File: config.mk
export PLATFORM = asap7
export DESIGN_NAME = first_nios1_system_cpu_oci_dct_sched
export DESIGN_NICKNAME = d
export VERILOG_FILES = /design/src/rtl/oci_dct_pkg.sv /design/src/rtl/first_nios1_system_cpu_oci_dct_fifo.sv /design/src/rtl/first_nios1_system_cpu_oci_dct_sched.sv
export SDC_FILE = /design/constraint.sdc
export NUM_CORES = 1
export LEC_CHECK = 0
export ABC_AREA = 1
export BUFFER_PORTS_ARGS = -buffer_cell BUFx2_ASAP7_75t_R
export CORE_ASPECT_RATIO = 1.4
export CORE_MARGIN = 1
export CORE_UTILIZATION = 51
export CORNER = BC
export CTS_BUF_LIST = BUFx4_ASAP7_75t_R BUFx8_ASAP7_75t_R BUFx16f_ASAP7_75t_R
export DETAILED_ROUTE_END_ITERATION = 10
export PLACE_DENSITY = 0.71
export SLEW_MARGIN = 20
export SYNTH_ARGS = -nofsm -noshare
export SYNTH_HDL_FRONTEND = slang
export SYNTH_SLANG_ARGS = --single-unit
File: constraint.sdc
# times in ps, capacitances in fF
create_clock -name clk -period 800 [get_ports clk]
set_input_delay 0 -clock clk [delete_from_list [all_inputs] [get_ports clk]]
set_output_delay 0 -clock clk [all_outputs]
set_load 5 [all_outputs]
File: src/rtl/oci_dct_pkg.sv
// Shared constants for the OCI debug-capture-trace scheduler.
package oci_dct_pkg;
    localparam int unsigned DATA_W = 30;
    localparam int unsigned DEPTH  = 8;
    localparam int unsigned ADDR_W = 7;
    localparam int unsigned CNT_W  = 4;

    localparam logic SRC_ITR = 1'b0;
    localparam logic SRC_DTR = 1'b1;

    localparam logic [CNT_W-1:0]  DEPTH_CNT = CNT_W'(DEPTH);
    localparam logic [ADDR_W-1:0] ADDR_MAX  = {ADDR_W{1'b1}};

    typedef logic [DATA_W:0] tm_word_t;
endpackage

File: src/rtl/first_nios1_system_cpu_oci_dct_fifo.sv
// Register FIFO holding {src, word} trace entries; count is a separate up/down counter.
module first_nios1_system_cpu_oci_dct_fifo #(
    parameter int unsigned Depth = 8,
    parameter int unsigned Width = 31,
    parameter int unsigned CntW  = 4
) (
    input  logic             clk_i,
    input  logic             reset_i,
    input  logic             clear_i,
    input  logic             push_i,
    input  logic [Width-1:0] wdata_i,
    input  logic             pop_i,
    output logic [Width-1:0] rdata_o,
    output logic [CntW-1:0]  count_o
);
    localparam int unsigned PtrW = $clog2(Depth);

    logic [Width-1:0] mem_q [Depth];
    logic [Width-1:0] mem_d [Depth];
    logic [PtrW-1:0]  wr_ptr_q, wr_ptr_d;
    logic [PtrW-1:0]  rd_ptr_q, rd_ptr_d;
    logic [CntW-1:0]  count_q, count_d;

    always_comb begin
        mem_d    = mem_q;
        wr_ptr_d = wr_ptr_q;
        rd_ptr_d = rd_ptr_q;
        count_d  = count_q;
        if (clear_i) begin
            for (int i = 0; i < Depth; i++) mem_d[i] = '0;
            wr_ptr_d = '0;
            rd_ptr_d = '0;
            count_d  = '0;
        end else begin
            if (push_i) begin
                mem_d[wr_ptr_q] = wdata_i;
                wr_ptr_d        = wr_ptr_q + PtrW'(1);
            end
            if (pop_i) begin
                rd_ptr_d = rd_ptr_q + PtrW'(1);
            end
            unique case ({push_i, pop_i})
                2'b10:   count_d = count_q + CntW'(1);
                2'b01:   count_d = count_q - CntW'(1);
                default: count_d = count_q;
            endcase
        end
    end

    always_ff @(posedge clk_i or posedge reset_i) begin
        if (reset_i) begin
            for (int i = 0; i < Depth; i++) mem_q[i] <= '0;
            wr_ptr_q <= '0;
            rd_ptr_q <= '0;
            count_q  <= '0;
        end else begin
            for (int i = 0; i < Depth; i++) mem_q[i] <= mem_d[i];
            wr_ptr_q <= wr_ptr_d;
            rd_ptr_q <= rd_ptr_d;
            count_q  <= count_d;
        end
    end

    assign rdata_o = mem_q[rd_ptr_q];
    assign count_o = count_q;
endmodule

File: src/rtl/first_nios1_system_cpu_oci_dct_sched.sv
// DCT scheduler: round-robin merge of instruction/data trace into a FIFO drained to trace memory.
module first_nios1_system_cpu_oci_dct_sched
    import oci_dct_pkg::*;
(
    input  logic              clk,
    input  logic              reset,
    input  logic              enable,
    input  logic              wrap_mode,
    input  logic              clear,
    input  logic              itr_valid,
    input  logic [DATA_W-1:0] itr_data,
    output logic              itr_ready,
    input  logic              dtr_valid,
    input  logic [DATA_W-1:0] dtr_data,
    output logic              dtr_ready,
    input  logic              tm_ready,
    output logic              tm_wr,
    output logic [ADDR_W-1:0] tm_addr,
    output logic [DATA_W:0]   tm_wdata,
    output logic [DATA_W-1:0] dct_buffer,
    output logic [CNT_W-1:0]  dct_count,
    output logic              tm_wrapped,
    output logic              tm_stopped,
    output logic              stall_seen
);
    // rr_q = 1 means the data-trace source wins the next contested cycle.
    logic              rr_q, rr_d;
    logic [ADDR_W-1:0] addr_q, addr_d;
    logic              wrapped_q, wrapped_d;
    logic              stopped_q, stopped_d;
    logic              stall_q, stall_d;
    logic [DATA_W-1:0] buf_q, buf_d;

    logic              active;
    logic              open;
    logic              push;
    tm_word_t          push_word;
    tm_word_t          head;
    logic [CNT_W-1:0]  count;

    first_nios1_system_cpu_oci_dct_fifo #(
        .Depth (DEPTH),
        .Width (DATA_W + 1),
        .CntW  (CNT_W)
    ) u_fifo (
        .clk_i   (clk),
        .reset_i (reset),
        .clear_i (clear),
        .push_i  (push),
        .wdata_i (push_word),
        .pop_i   (tm_wr),
        .rdata_o (head),
        .count_o (count)
    );

    // Reset and clear force handshakes low so no transfer happens on those cycles.
    always_comb begin
        active    = ~reset & ~clear;
        open      = active & enable & ~stopped_q & (count < DEPTH_CNT);
        itr_ready = open & itr_valid & (~dtr_valid | ~rr_q);
        dtr_ready = open & dtr_valid & (~itr_valid | rr_q);
        push      = itr_ready | dtr_ready;
        push_word = dtr_ready ? {SRC_DTR, dtr_data} : {SRC_ITR, itr_data};
        tm_wr     = active & (count != '0) & tm_ready & ~stopped_q;
    end

    always_comb begin
        rr_d      = rr_q;
        addr_d    = addr_q;
        wrapped_d = wrapped_q;
        stopped_d = stopped_q;
        stall_d   = stall_q;
        buf_d     = buf_q;
        if (clear) begin
            rr_d      = 1'b0;
            addr_d    = '0;
            wrapped_d = 1'b0;
            stopped_d = 1'b0;
            stall_d   = 1'b0;
            buf_d     = '0;
        end else begin
            if (push) begin
                rr_d  = itr_ready;
                buf_d = itr_ready ? itr_data : dtr_data;
            end
            if (tm_wr) begin
                if (addr_q == ADDR_MAX) begin
                    if (wrap_mode) begin
                        addr_d    = '0;
                        wrapped_d = 1'b1;
                    end else begin
                        stopped_d = 1'b1;
                    end
                end else begin
                    addr_d = addr_q + ADDR_W'(1);
                end
            end
            if ((itr_valid | dtr_valid) & enable & ~stopped_q & (count == DEPTH_CNT)) begin
                stall_d = 1'b1;
            end
        end
    end

    always_ff @(posedge clk or posedge reset) begin
        if (reset) begin
            rr_q      <= 1'b0;
            addr_q    <= '0;
            wrapped_q <= 1'b0;
            stopped_q <= 1'b0;
            stall_q   <= 1'b0;
            buf_q     <= '0;
        end else begin
            rr_q      <= rr_d;
            addr_q    <= addr_d;
            wrapped_q <= wrapped_d;
            stopped_q <= stopped_d;
            stall_q   <= stall_d;
            buf_q     <= buf_d;
        end
    end

    assign tm_addr    = addr_q;
    assign tm_wdata   = head;
    assign dct_buffer = buf_q;
    assign dct_count  = count;
    assign tm_wrapped = wrapped_q;
    assign tm_stopped = stopped_q;
    assign stall_seen = stall_q;
endmodule

## Word-level counts from Yosys, hierarchy flattened

Index checks and enable logic that the tools add are counted.
W data, S select, Z words.

| storage, ports and cells | value |
|---|---|
| output and inout bits | 78 |
| input bits | 68 |
| register bits after elaboration | 299 |

| operators by class | value |
|---|---|
| magnitude comparators | 4 |
| muxes and demuxes | 34 |
| bitwise logic cells | 26 |
| add/sub/neg operators | 5 |
| reduce and logical (&&, ||, !) cells | 11 |
| equal/unequal tests | 6 |

Operators with widths:

| operator | count |
|---|---|
| $mux W248 | 2 |
| $bwmux W248 | 1 |
| $mux W31 | 4 |
| $bmux W31 S3 | 1 |
| $demux W31 S3 | 1 |
| $mux W30 | 3 |
| $mux W7 | 4 |
| $and A1 B1 Y1 | 14 |
| $mux W1 | 12 |
| $mux W3 | 4 |
| $reduce_bool A2 Y1 | 5 |
| $ge A4 B4 Y1 const B | 2 |
| $not A3 Y4 | 2 |
| $pmux W4 S2 | 1 |
| $add A7 B1 Y7 const B | 1 |
| $eq A7 B7 Y1 const B | 1 |
| $add A3 B1 Y3 const B | 2 |
| $not A1 Y1 | 6 |
| $reduce_and A3 Y1 | 2 |
| $add A4 B1 Y4 const B | 1 |
| $eq A4 B4 Y1 const B | 1 |
| $lt A4 B1 Y1 const B | 1 |
| $lt A4 B4 Y1 const B | 1 |
| $mux W4 | 1 |
| 10 further kinds | 13 |

## Longest topological paths before layout

Gate-level depths: netlist of the first run.

| logic depth | value |
|---|---|
| depth in word-level cells | 11 |
| gate-level depth with buffers | 10 |

## Cells and area by module

A second synthesis of the first run with hierarchy kept.

| second synthesis, totals | value |
|---|---|
| cell total of the unflattened synthesis | 1588 |
| area total of the unflattened synthesis | 247.875 um2 |

By module, submodules not included:

| module | times used | sequential area each (um2) | area each (um2) | cells an instance |
|---|---|---|---|---|
| first_nios1_system_cpu_oci_dct_fifo | 1 | 97.803 | 195.328 | 1161 |
| first_nios1_system_cpu_oci_dct_sched | 1 | 15.542 | 52.546 | 427 |

## Worst setup path after synthesis of the first run

OpenSTA, ideal clock, no wires.

| timing | value |
|---|---|
| kind | register to register |
| start point | reg u_fifo.count_q[3], in the netlist u_fifo.count_o[3] |
| end point | reg u_fifo.count_q[2], in the netlist u_fifo.count_o[2] |
| stages on the path, launching flop included | 10 |
| arrival time | 216.6 ps |
| clock period less this slack | 232.4 ps |
| library setup time | 15.7 ps |
| slack | 567.6 ps |
| buffers on the path | 0 |
| cells stage by stage | DFFASRHQNx1 INVx4 NOR3x2 NAND3x1 NAND2x2 FAx1 XNOR2x2 INVx1 AO21x1 OAI22x1 |

| between the ends | value |
|---|---|
| word-level cells in the longest chain between the ends | 8 |
| elaborated cells on any way between the ends | 16 |

RTL lines:

| what | RTL line | text |
|---|---|---|
| start, declared | first_nios1_system_cpu_oci_dct_fifo.sv:22 | `logic [CntW-1:0] count_q, count_d;` |
| start signal, assigned | first_nios1_system_cpu_oci_dct_fifo.sv:60 | `count_q <= count_d;` |
| $lt A4 B4 Y1 | first_nios1_system_cpu_oci_dct_sched.sv:59 | `open = active & enable & ~stopped_q & (count < DEPTH_CNT);` |
| $and A1 B1 Y1 | first_nios1_system_cpu_oci_dct_sched.sv:59 |  |
| $and A1 B1 Y1 (on tied branches) (2 in a row) | first_nios1_system_cpu_oci_dct_sched.sv:60, first_nios1_system_cpu_oci_dct_sched.sv:61 |  |
| $or A1 B1 Y1 | first_nios1_system_cpu_oci_dct_sched.sv:62 | `push = itr_ready \| dtr_ready;` |
| $eq A2 B1 Y1 or $eq A2 B2 Y1 (tied branches) | first_nios1_system_cpu_oci_dct_fifo.sv:42 | `unique case ({push_i, pop_i})` |
| $pmux W4 S2 | first_nios1_system_cpu_oci_dct_fifo.sv:42 |  |
| $mux W4 | first_nios1_system_cpu_oci_dct_fifo.sv:29 | `if (clear_i) begin` |

Several ways; a longest one is shown, not always the timed one.
A chain may end at the register's enable or synchronous reset.

## Final worst setup path of the first run

| timing | value |
|---|---|
| start point | reg stopped_q, in the netlist tm_stopped |
| end point | reg buf_q[24], in the netlist dct_buffer[24] |

| between the ends | value |
|---|---|
| word-level cells in the longest chain between the ends | 8 |
| elaborated cells on any way between the ends | 12 |

RTL lines:

| what | RTL line | text |
|---|---|---|
| start, declared | first_nios1_system_cpu_oci_dct_sched.sv:30 | `logic stopped_q, stopped_d;` |
| start signal, assigned | first_nios1_system_cpu_oci_dct_sched.sv:116 | `stopped_q <= stopped_d;` |
| $not A1 Y1 (*) | first_nios1_system_cpu_oci_dct_sched.sv:59 |  |
| $and A1 B1 Y1 (*) (2 in a row) | first_nios1_system_cpu_oci_dct_sched.sv:59 |  |
| $and A1 B1 Y1 (2 in a row) | first_nios1_system_cpu_oci_dct_sched.sv:60 | `itr_ready = open & itr_valid & (~dtr_valid \| ~rr_q);` |
| $mux W30 | first_nios1_system_cpu_oci_dct_sched.sv:84 | `buf_d = itr_ready ? itr_data : dtr_data;` |
| $mux W30 | first_nios1_system_cpu_oci_dct_sched.sv:82 | `if (push) begin` |
| $mux W30 | first_nios1_system_cpu_oci_dct_sched.sv:74 | `if (clear) begin` |
| end signal, assigned | first_nios1_system_cpu_oci_dct_sched.sv:118 | `buf_q <= buf_d;` |
| end, declared | first_nios1_system_cpu_oci_dct_sched.sv:32 | `logic [DATA_W-1:0] buf_q, buf_d;` |

Every way passes the cells marked *; elsewhere a longest branch is shown, timed or not. The select of a mux whose other input is x is not followed.

==> metrics.md, run 1 <==
| Metric | Value |
|---|---|
| Fin crit period | around 470 ps |
| MaxCap Viol Count | 0 |
| WP data arrival | between 500 and 600 ps |
| Static Leak | roughly 130 nW |
| Actual slew at the worst max-slew pin | 254 ps |
| Global route overflow | 0 |
| Ratio of final minimum period to clock period | between 50% and 60% |
| CP Capture Point | dct_buffer[24] |
| First-pass GRT wire length | between 9 and 10 mm |
| Combinational group share of total power | a little over a fifth |
| Fillers | about 2200 |
| Clock Skew | approximately 7 ps |
| Iteration-0 DRC Markers | 427 |
| Type of the worst min-delay path | in -> reg |
| Diode count | 0 |
| Cts repair resizes | 0 |
| Vias in the first global route | around 17000 |
| Clk Latency, worst-skew pair | ~67 ps |
| 1st-pass router iterations | 4 |
| Post-Syn Area | 236 um2 |
| Vias | 18894 |
| Ratio of cells with drive above 1 in the final layout | 28.8% |
| Crit path required time | 850 ps |
| Dpl hpwl | ~3.5 mm |
| Worst Path Max Fanout | 39 |
| Post-Syn Area per Cell | roughly 0.15 um2 |
| Setup violations, final | 0 |
| Row cnt | 93 |
| Switching pwr | roughly 0.00035 W |
| Synth unique cells | 32 |
| Sequential Power Share | a little over a third |
| GPL Wtd Cong | between 0.5 and 0.6 |
| Drt drc | 0 |
| Die Y | around 27 um |
| Critical R2R Capture | dct_buffer[24] |
| Clk pin slew, worst setup/hold paths | about 15 ps |
| Crit start category | register |
| Setup TNS | 0 ps |
| Area grow syn2layout | 21.6% |
| Fin. Hold Viols | 0 |
| Mapped Cells | 1575 |
| Worst vdd ir | 1.83 mV |
| Switching Share | a little under two fifths |
| WS Path Type | reg -> reg |
| Setup Buffers After CTS | 0 |
| Drt total wl | 6.35 mm |
| H-tree depth | 1 |
| Max clock buf depth | 3 |
| I/O Buffers | approximately 150 |
| RSZ-0062 raised after global routing | false |
| Die area | approximately 550 um2 |
| PD cells | 3280 nW/um2 |
| Total power | roughly 0.00094 W |
| Outcome | completed |
| Wire per inst | about 2.6 um |
| Clock power share | 42.7% |
| Ys Warns | 1 |
| Register-to-Register Path Depth | 8 |
| I/O Pins | ~150 |
| Clock Sink Count | between 200 and 300 |
| Pint | between 0.0005 and 0.0006 W |
| Tot GR Track Use | a little over an eighth |
| Avg Vias per Cell | ~7.7 |
| CP Launch Point | tm_stopped |
| Synth Register Bits | approximately 300 |
| DRT antenna net count | 0 |
| Worst slew margin | 20.6% |
| Core area | between 400 and 500 um2 |
| Register area share after synthesis | between 40% and 50% |
| Maximum operating frequency | between 2000 and 2500 MHz |
| Largest net degree at the start of global routing | ~140 |
| Reg2reg start | tm_stopped |
| Setup slack, reg-to-reg | 329 ps |
| Total CTS buffers | 16 |
| Horiz. Die Dim | a little over 20 um |
| Starting Density | between 50 and 60% |
| CTS tree | done |
| Post-layout nets | roughly 2300 |
| Slew Limit Fails | 0 |
| CTS Root Cell | BUFx8 |
| CP endpoint kind | register |
timing repair:
action	in CTS	in global routing
endpoints found under the hold margin	347	0
endpoints found under the setup margin	0	0
hold buffers	328	0
flip-flops by register name, indices dropped and copies added (netlist names):
| name | flops |
|---|---|
| stall_seen | 1 |
| tm_stopped | 1 |
| u_fifo.rd_ptr_q | 3 |
| rr_q | 1 |
| u_fifo.count_o | 4 |
| u_fifo.wr_ptr_q | 3 |
| dct_buffer | 30 |
| tm_wrapped | 1 |
| u_fifo.mem_q | 248 |
| tm_addr | 7 |
layer usage:
layer / up-vias / wire length [um] / GRT usage (%)
M4: 134 / 920 / 3.43
M2: 10624 / 2020 / 31.9
M1: 6456 / - / -
M3: 1680 / 3290 / 29.2
M6: 0 / 0 / 0
M5: 0 / 116 / 2.12
M7: - / 0 / 0
cell usage after synthesis:
library cell	count	share of area, %
AND2x2	41	1.5
AND3x1	9	0.33
AND4x1	1	0.043
AO21x1	306	11
AO32x1	1	0.049
AOI21x1	22	1.1
BUFx12f	3	0.33
BUFx2	104	3.2
BUFx3	11	0.41
BUFx4f	4	0.20
BUFx6f	2	0.12
DFFASRHQNx1	299	48
FAx1	1	0.086
INVx1	162	3.0
INVx2	4	0.099
INVx4	1	0.037
INVx5	1	0.043
NAND2x1	95	3.5
NAND2x2	9	0.56
NAND3x1	4	0.27
NOR2x1	22	0.82
NOR2x2	4	0.25
NOR3x2	2	0.25
OA21x2	66	2.9
OAI21x1	250	12
OAI22x1	139	8.6
OR3x1	1	0.037
OR4x1	4	0.17
OR5x1	1	0.049
TIEHIx1	1	0.019
XNOR2x2	1	0.068
XOR2x2	4	0.27
through the flow:
stage                     instance area, um2  std cells  setup slack (ps)  hold slack (ps)  utilization [%]
final                                    287       2453               329             4.08             63.0
after global routing                     287       2453               319             2.01             63.0
after CTS                                287       2453               349           0.0176             63.0
after detailed placement                 257       2098               340             16.3             56.4
after global placement                   257       2098               341             15.7             56.4
after floorplan                          249       1873               229             1.49                -
power by group through the flow:
stage	sequential, W	combinational (W)	clock, W
floorplan	0.000341	0.000133	0
global placement	0.000341	0.000165	0
detailed placement	0.000341	0.000166	0
CTS	0.000333	0.000201	0.000401
global route	0.000333	0.000213	0.000416
finish	0.000333	0.000206	0.000402
layout make-up:
class	count	area, um2	share of cell area, %
sequential	299	113	39.5
multi-input combinational	983	105	36.6
timing repair buffer	491	36.3	12.6
tie	299	13.1	4.56
inverter	168	7.57	2.64
clock buffer	21	5.50	1.91
tap	186	5.42	1.89
clock inverter	6	0.802	0.279
critical path: stages (launching register included):
cell and delay (ps):
DFFASRHQNx1 51, AND2x2 27, INVx1 15, NOR3x2 57, NOR2x2 100, INVx1 101
BUFx3 50, OAI21x1 15, BUFx2 16
how the worst min path moves through the flow:
stage	start	endpoint	slack (ps)	depth (start not counted)
6_report	tm_ready	u_fifo.rd_ptr_q[2]	4	6
5_1_grt	tm_ready	u_fifo.rd_ptr_q[2]	2	6
3_5_place_dp	itr_data[26]	dct_buffer[26]	16	3
4_1_cts	itr_data[8]	dct_buffer[8]	0.02	8
3_3_place_gp	itr_data[10]	dct_buffer[10]	16	3
2_1_floorplan	itr_data[28]	dct_buffer[28]	1	2
cells in the final DEF, fill, tap and decap left out, types with 2 or more instances in the layout:
master,netlist,final
NOR2x1,22,22
BUFx8,0,4
NOR3x2,2,2
NAND2x1,95,95
INVx3,0,3
OAI22x1,139,139
INVx2,4,7
AND2x2,41,41
OA21x2,66,66
NAND2x2,9,9
AOI21x1,22,22
INVx1,162,159
BUFx3,11,14
INVx5,1,2
BUFx16f,0,14
OR4x1,4,4
OAI21x1,250,250
DFFASRHQNx1,299,299
XOR2x2,4,4
BUFx4,0,3
BUFx2,104,473
NAND3x1,4,4
TIEHIx1,1,299
BUFx6f,2,4
AO21x1,306,306
AND3x1,9,9
NOR2x2,4,4
INVx4,1,2
cells by family after synthesis:
| family | after synthesis | share of synthesized area [%] |
|---|---|---|
| compound gates | 784 | 36.3 |
| xor+xnor | 5 | 0.340 |
| fa+ha+maj | 1 | 0.0865 |
| buf+inv | 292 | 7.46 |
| flops | 299 | 48.0 |
| other cells | 1 | 0.0185 |
| simple gates | 193 | 7.81 |
No activity file was read; power rests on OpenSTA's default activity.
==> run 2, diff against run 1 <==
Settings changed: ABC_AREA 1 to 0, PLACE_DENSITY 0.71 to 0.74.
Clock period 800 ps to 430 ps, I/O delays scaled along.
==> run 2 against run 1 <==
- global-route usage decreased by 1.2 points
- routed wire length decreased by 4.8%
- highest routed layer unchanged
- critical path depth decreased by 3
- hold slack got worse by 0.95 ps
- clock skew decreased by 0.93 ps
- non-clock buffer count decreased by 35
- flip-flop and latch count unchanged
- worst setup slack got worse by 240 ps
- count of clock-buffer cells in the layout unchanged
- sequential power increased by 87%
- sequential share of layout area decreased by 0.98 points
- critical path type is now reg -> out
- via count increased by 1.6%
==> metrics.md, run 2 <==
| Metric | Value |
|---|---|
| Drt total wl | 6.05 mm (was 6.35 mm) |
| 1st-pass router iterations | 4 (unchanged) |
| Post-cts hold buffer count | 275 (was 328) |
| Core area | 480 um2 (was 456 um2) |
| MaxCap Viol Count | 0 (unchanged) |
| Most frequent cells in the layout | BUFx2, DFFASRHQNx1, TIEHIx1 (was BUFx2, AO21x1, DFFASRHQNx1, TIEHIx1, OAI21x1) |
| Setup Buffers After CTS | 0 (unchanged) |
| Die area | 577 um2 (was 554 um2) |
| Maximum operating frequency | roughly 2900 MHz |
| Largest net degree at the start of global routing | 143 (was 136) |
| WS Path Type | reg -> out (was reg -> reg) |
| Max clock buf depth | 3 (unchanged) |
| Crit path required time | 430 ps (was 850 ps) |
| CTS Root Cell | BUFx8 (unchanged) |
| Synth unique cells | 33 (was 32) |
| Post-synth ARST share | 100% (unchanged) |
| Fillers | 2236 (was 2186) |
| Diode count | 0 (unchanged) |
| Setup TNS | 0 ps (unchanged) |
| CTS tree | done (unchanged) |
| Ratio of final minimum period to clock period | 79.6% |
| Type of the worst min-delay path | in -> reg (unchanged) |
| Synth top area cells | DFFASRHQNx1, OAI21x1, OA21x2 (was DFFASRHQNx1, OAI21x1, AO21x1) |
| Post-synth top flop | DFFASRHQNx1 (unchanged) |
| Combinational group share of total power | 19.6% (was 21.9%) |
| Row cnt | 96 (was 93) |
| Share of the synthesized area in the top cell type | 45.9% (was 48.0%) |
| Post-Syn Area | 247 um2 (was 236 um2) |
| Area grow syn2layout | 19.2% (was 21.6%) |
| Ys Warns | 1 (unchanged) |
| Area leader, netlist | DFFASRHQNx1 (unchanged) |
| Area of the multi-input gates | 112 um2 (was 105 um2) |
| Iteration-0 DRC Markers | 464 (was 427) |
| DRT antenna net count | 0 (unchanged) |
| Wire per inst | 2.37 um (was 2.59 um) |
| Clk Latency, worst-skew pair | 66 ps (was 67 ps) |
| Post-Syn Area per Cell | 0.141 um2 (was 0.150 um2) |
| CP endpoint kind | output pin (was register) |
| RSZ-0062 raised after global routing | false (unchanged) |
| Static Leak | 155 nW (was 134 nW) |
| Pre-CTS WS | 146 ps (was 340 ps) |
| Global route overflow | 0 (unchanged) |
| Commonest cells post-synth | DFFASRHQNx1, OAI21x1, OA21x2, INVx1, BUFx2 (was AO21x1, DFFASRHQNx1, OAI21x1, INVx1, OAI22x1) |
| Most common cell after layout, fill and taps aside | BUFx2 (unchanged) |
| WP data arrival | 342 ps (was 521 ps) |
| GPL Wtd Cong | 0.553 (was 0.558) |
| Clock power share | 42.3% (was 42.7%) |
| H-tree depth | 1 (unchanged) |
| Cts repair resizes | 0 (unchanged) |
| Final core utilization | 61.3% (was 63.0%) |
| Largest Register | u_fifo.mem_q (unchanged) |
| I/O Pins | 146 (unchanged) |
| Register-to-Register Path Depth | 9 (was 8) |
| Outcome | completed (unchanged) |
| Crit start category | register (unchanged) |
| PD cells | 5550 nW/um2 (was 3280 nW/um2) |
| Vias | 19204 (was 18894) |
| Starting Density | 51.4% (was 51.8%) |
| Mapped Cells | 1745 (was 1575) |
| Dpl hpwl | 3.43 mm (was 3.45 mm) |
| Switching pwr | 0.000561 W (was 0.000348 W) |
| Clk pin slew, worst setup/hold paths | 19 ps (was 15 ps) |
| Most common cell in the netlist | DFFASRHQNx1 (was AO21x1) |
| Fin. Hold Viols | 0 (unchanged) |
| Switching Share | 34.4% (was 37.0%) |
| Synth Register Bits | 299 (unchanged) |
| Post-layout nets | 2425 (was 2327) |
| Horiz. Die Dim | 20.6 um (was 20.2 um) |
| Vias in the first global route | 17162 (was 16964) |
| Tot GR Track Use | 12.4% (was 13.6%) |
| Final worst slack | 87.8 ps (was 329 ps) |
| Sequential Power Share | 38.1% (was 35.4%) |
| Avg Vias per Cell | 7.52 (was 7.70) |
| Pint | 0.00107 W (was 0.000592 W) |
| Setup violations, final | 0 (unchanged) |
| Max FFs per register | 248 (unchanged) |
| Slew Limit Fails | 0 (unchanged) |
| Register area share after synthesis | 45.9% (was 48.0%) |
| Worst Path Max Fanout | 110 (was 39) |
| Register Area | 113 um2 (unchanged) |
| Clock Skew | 5.93 ps (was 6.86 ps) |
| Total CTS buffers | 15 (was 16) |
| Hold depth | 5 (was 6) |
| Die Y | 28.0 um (was 27.5 um) |
| I/O Buffers | 145 (unchanged) |
| Worst slew margin | 14.9% (was 20.6%) |
| Clock Sink Count | 299 (unchanged) |
| First-pass GRT wire length | 9.40 mm (was 9.68 mm) |
| Ratio of cells with drive above 1 in the final layout | 36.9% (was 28.8%) |
| Fin crit period | about 340 ps |
| Drt drc | 0 (unchanged) |
| Worst vdd ir | 3.58 mV (was 1.83 mV) |
| Actual slew at the worst max-slew pin | 272 ps (was 254 ps) |
[run 2: cell types whose count changed in the layout (fill, tap and decap cells not counted), moves of 30 or more]
cell,previous run,this run
AO21x1,306,138
BUFx2,473,420
INVx1,159,204
NOR3x1,0,30
OA211x2,0,114
OA21x2,66,209
OAI21x1,250,212
OAI22x1,139,30
OR3x1,1,72
[run 2: path summary, 6_finish.rpt]
check	from	endpoint	slack, ps
worst min register to register	tm_addr[5]	tm_addr[5]	43
max in group asynchronous	reset	u_fifo.wr_ptr_q[0]	315
worst max register to register	tm_stopped	u_fifo.mem_q[5]	130
worst max-delay path	u_fifo.rd_ptr_q[1]	tm_wdata[22]	88
min in group asynchronous	reset	u_fifo.count_o[3]	7
worst min-delay path	clear	u_fifo.mem_q[126]	3
[run 2: power by group through the flow]
stage | Clock (W) | Sequential, W | Combinational, W
finish | 0.000691 | 0.000623 | 0.000320
global route | 0.000718 | 0.000622 | 0.000333
CTS | 0.000694 | 0.000623 | 0.000311
detailed placement | 0 | 0.000639 | 0.000253
global placement | 0 | 0.000638 | 0.000252
floorplan | 0 | 0.000636 | 0.000199
[run 2: cell type report]
class	count	share of cell area, %
Clock buffer	21	1.79
Clock inverter	3	0.0594
Inverter	207	3.11
Multi-Input combinational cell	1078	38.2
Sequential cell	299	38.5
Tap cell	192	1.90
Tie cell	299	4.44
Timing Repair Buffer	456	12.0
[run 2: kinds of logic (layout without fill, tap and decap cells)]
logic type / count (synthesis) / after routing / share of synthesized area, %
compound gates: 724 / 724 / 31.7
flops: 299 / 299 / 45.9
other cells: 1 / 299 / 0.0177
xor+xnor: 4 / 4 / 0.260
buf+inv: 367 / 687 / 8.60
simple gates: 349 / 349 / 13.5
fa+ha+maj: 1 / 1 / 0.0827
[run 2: stage by stage]
stage                     area, um2  hold WS, ps  total power (W)  std cells
after floorplan                 260         4.03         0.000835       2043
after global placement          268         18.2         0.000890       2254
after detailed placement        268         18.3         0.000892       2254
after CTS                       294        0.103          0.00163       2553
after global routing            294       0.0329          0.00167       2555
final                           294         3.13          0.00163       2555
[run 2: critical path, cell delays in order (launching register included)]
cell         delay, ps
DFFASRHQNx1         97
BUFx24              49
OA211x2             43
AO21x1              18
OA21x2              18
BUFx2               20
[run 2: per-layer routing]
layer  global-route usage (%)  vias to the layer above  routed length (um)
M1                          -                     6836                   -
M2                       29.1                    10655                1940
M3                       26.7                     1614                3120
M4                       2.86                       99                 872
M5                       2.00                        0                 105
M6                          0                        0                   0
M7                          0                        -                   0
==> run 3, diff against run 2 <==
Settings changed: PLACE_DENSITY 0.74 to 0.71.
Clock period 430 ps to 324 ps, I/O delays scaled along.
==> run 3 against run 2 <==
- the run now ends with slew limit, setup timing unresolved
- critical endpoint is now tm_wdata[16]
- total power up 38%
- flip-flop and latch count unchanged
- clock power up 44%
- non-clock buffer count up 14
- largest power group unchanged
- first-iteration DRC count up 4.5%
- sequential power up 33%
- final area up 0.91%
==> metrics.md, run 3 (synthesis gave the netlist of run 2 again) <==
| Metric | Value |
|---|---|
| Drt drc | 0 (unchanged) |
| Maximum operating frequency | 2880 MHz |
| I/O Pins | 146 (unchanged) |
| Row cnt | 96 (unchanged) |
| Setup Buffers After CTS | 0 (unchanged) |
| I/O Buffers | 145 (unchanged) |
| Final worst slack | -22.7 ps (was 87.8 ps) |
| Area grow syn2layout | 20.3% (was 19.2%) |
| Hold depth | 4 (was 5) |
| Diode count | 0 (unchanged) |
| Global route overflow | 0 (unchanged) |
| Ratio of cells with drive above 1 in the final layout | 37.3% (was 36.9%) |
| CP max stage cell | DFFASRHQNx1 (unchanged) |
| Final core utilization | 61.9% (was 61.3%) |
| Area of the multi-input gates | 112 um2 (unchanged) |
| Max FFs per register | 248 (unchanged) |
| Pre-CTS WS | 63.0 ps (was 146 ps) |
| Crit path buf inv count | 2 (unchanged) |
| WP data arrival | 347 ps (was 342 ps) |
| Largest net degree at the start of global routing | 125 (was 143) |
| Actual slew at the worst max-slew pin | 337 ps (was 272 ps) |
| Worst vdd ir | 5.91 mV (was 3.58 mV) |
| Tot GR Track Use | 12.6% (was 12.4%) |
| Drt total wl | 6.14 mm (was 6.05 mm) |
| Die area | 577 um2 (unchanged) |
| Fin crit period | ~350 ps |
| DRT antenna net count | 0 (unchanged) |
| Outcome | finished with violations (was completed) |
| Crit start category | register (unchanged) |
| Die Y | 28.0 um (unchanged) |
| PD cells | 7570 nW/um2 (was 5550 nW/um2) |
| Max clock buf depth | 3 (unchanged) |
| Largest stage delay, worst path | 66 ps (was 97 ps) |
| Total CTS buffers | 16 (was 15) |
| CP endpoint kind | output pin (unchanged) |
| Core area | 480 um2 (unchanged) |
| Type of the worst min-delay path | in -> reg (unchanged) |
| Fin. Hold Viols | 0 (unchanged) |
| Cell chain of the critical path | BUFx24 > OA211x2 > AO21x1 > OA21x2 > BUFx2 (unchanged) |
| First-pass GRT wire length | 9.52 mm (was 9.40 mm) |
| Ratio of final minimum period to clock period | 107% |
| Vias in the first global route | 17406 (was 17162) |
| Most frequent cells in the layout | BUFx2, DFFASRHQNx1, TIEHIx1 (unchanged) |
| H-tree depth | 1 (unchanged) |
| Fillers | 2324 (was 2236) |
| Clock Sink Count | 299 (unchanged) |
| Vias | 19272 (was 19204) |
| MaxCap Viol Count | 0 (unchanged) |
| Starting Density | 51.4% (unchanged) |
| Dpl hpwl | 3.53 mm (was 3.43 mm) |
| WS Path Type | reg -> out (unchanged) |
| Iteration-0 DRC Markers | 485 (was 464) |
| Setup TNS | -165 ps (was 0 ps) |
| Post-layout nets | 2440 (was 2425) |
| Worst Path Max Fanout | 124 (was 110) |
| Crit path required time | 324 ps (was 430 ps) |
| Failing checks | slew limit, setup timing |
| CTS tree | done (unchanged) |
| 1st-pass router iterations | 4 (unchanged) |
| Setup violations, final | 14 (was 0) |
| Clk pin slew, worst setup/hold paths | 14 ps (was 19 ps) |
| Worst slew margin | -5.40% (was 14.9%) |
| Clock Skew | 7.95 ps (was 5.93 ps) |
| Delay-heaviest family, CP | compound AO/OA/AOI/OAI gates (was flip-flops) |
| Avg Vias per Cell | 7.49 (was 7.52) |
| Stages on the worst setup path | 5 (unchanged) |
| Most common cell after layout, fill and taps aside | BUFx2 (unchanged) |
| Clk Latency, worst-skew pair | 67 ps (was 66 ps) |
| Horiz. Die Dim | 20.6 um (unchanged) |
| Largest Register | u_fifo.mem_q (unchanged) |
| CTS Root Cell | BUFx8 (unchanged) |
| Register Area | 113 um2 (unchanged) |
| Wire per inst | 2.39 um (was 2.37 um) |
| Slew Limit Fails | 25 (was 0) |
| RSZ-0062 raised after global routing | false (unchanged) |
| Register-to-Register Path Depth | 8 (was 9) |
| Static Leak | 158 nW (was 155 nW) |
| GPL Wtd Cong | 0.560 (was 0.553) |
## run 3: report_power, final
part / switching [W] / internal [W]
Combinational: 0.000261 / 0.000169
Clock: 0.000505 / 0.000488
Sequential: 0.0000217 / 0.000805
Total: 0.000787 / 0.00146
## run 3: per-layer routing
| metal | GRT usage (%) | vias to the layer above | routed length, um |
|---|---|---|---|
| M1 | - | 6869 | - |
| M2 | 30.2 | 10795 | 2050 |
| M7 | 0 | - | 0 |
| M5 | 1.80 | 2 | 98 |
| M6 | 0 | 2 | 0 |
| M3 | 26.7 | 1511 | 3140 |
| M4 | 3.07 | 93 | 851 |
## run 3: repair_timing
item | 4_1_cts | 5_1_grt
hold buffers | 279 | 0
setup endpoints to repair | 0 | 6
endpoints found under the hold margin | 387 | 0
gates resized for setup | 0 | 1
## run 3: metrics by stage
stage / total power, W / hold WS [ps] / instance area [um2] / instances
finish: 0.00225 / 4.83 / 297 / 2573
global route: 0.00230 / 5.12 / 297 / 2573
CTS: 0.00224 / 0.897 / 296 / 2571
detailed placement: 0.00119 / 18.4 / 270 / 2264
global placement: 0.00119 / 17.8 / 270 / 2264
floorplan: 0.00111 / 4.03 / 260 / 2043
## run 3: area by class of cell
type	instances	share of cell area (%)
inverter	207	3.08
clock inverter	7	0.226
timing repair buffer	470	12.6
sequential	299	38.2
tie	299	4.40
tap	192	1.88
multi-input combinational	1078	37.8
clock buffer	21	1.85
## run 3: path summary, 6_finish.rpt
path / startpoint / endpoint / slack (ps)
worst max-delay path: u_fifo.rd_ptr_q[1] / tm_wdata[16] / -23
worst min-delay path: clear / u_fifo.count_o[2] / 5
worst max register to register: tm_stopped / u_fifo.mem_q[127] / 37
worst min register to register: tm_wrapped / tm_wrapped / 42
max in group asynchronous: reset / u_fifo.mem_q[229] / 206
min in group asynchronous: reset / u_fifo.mem_q[101] / 19
## run 3: worst min-delay path: stages
cell and delay, ps:
BUFx2 11, BUFx6f 15, BUFx6f 30, AOI21x1 14
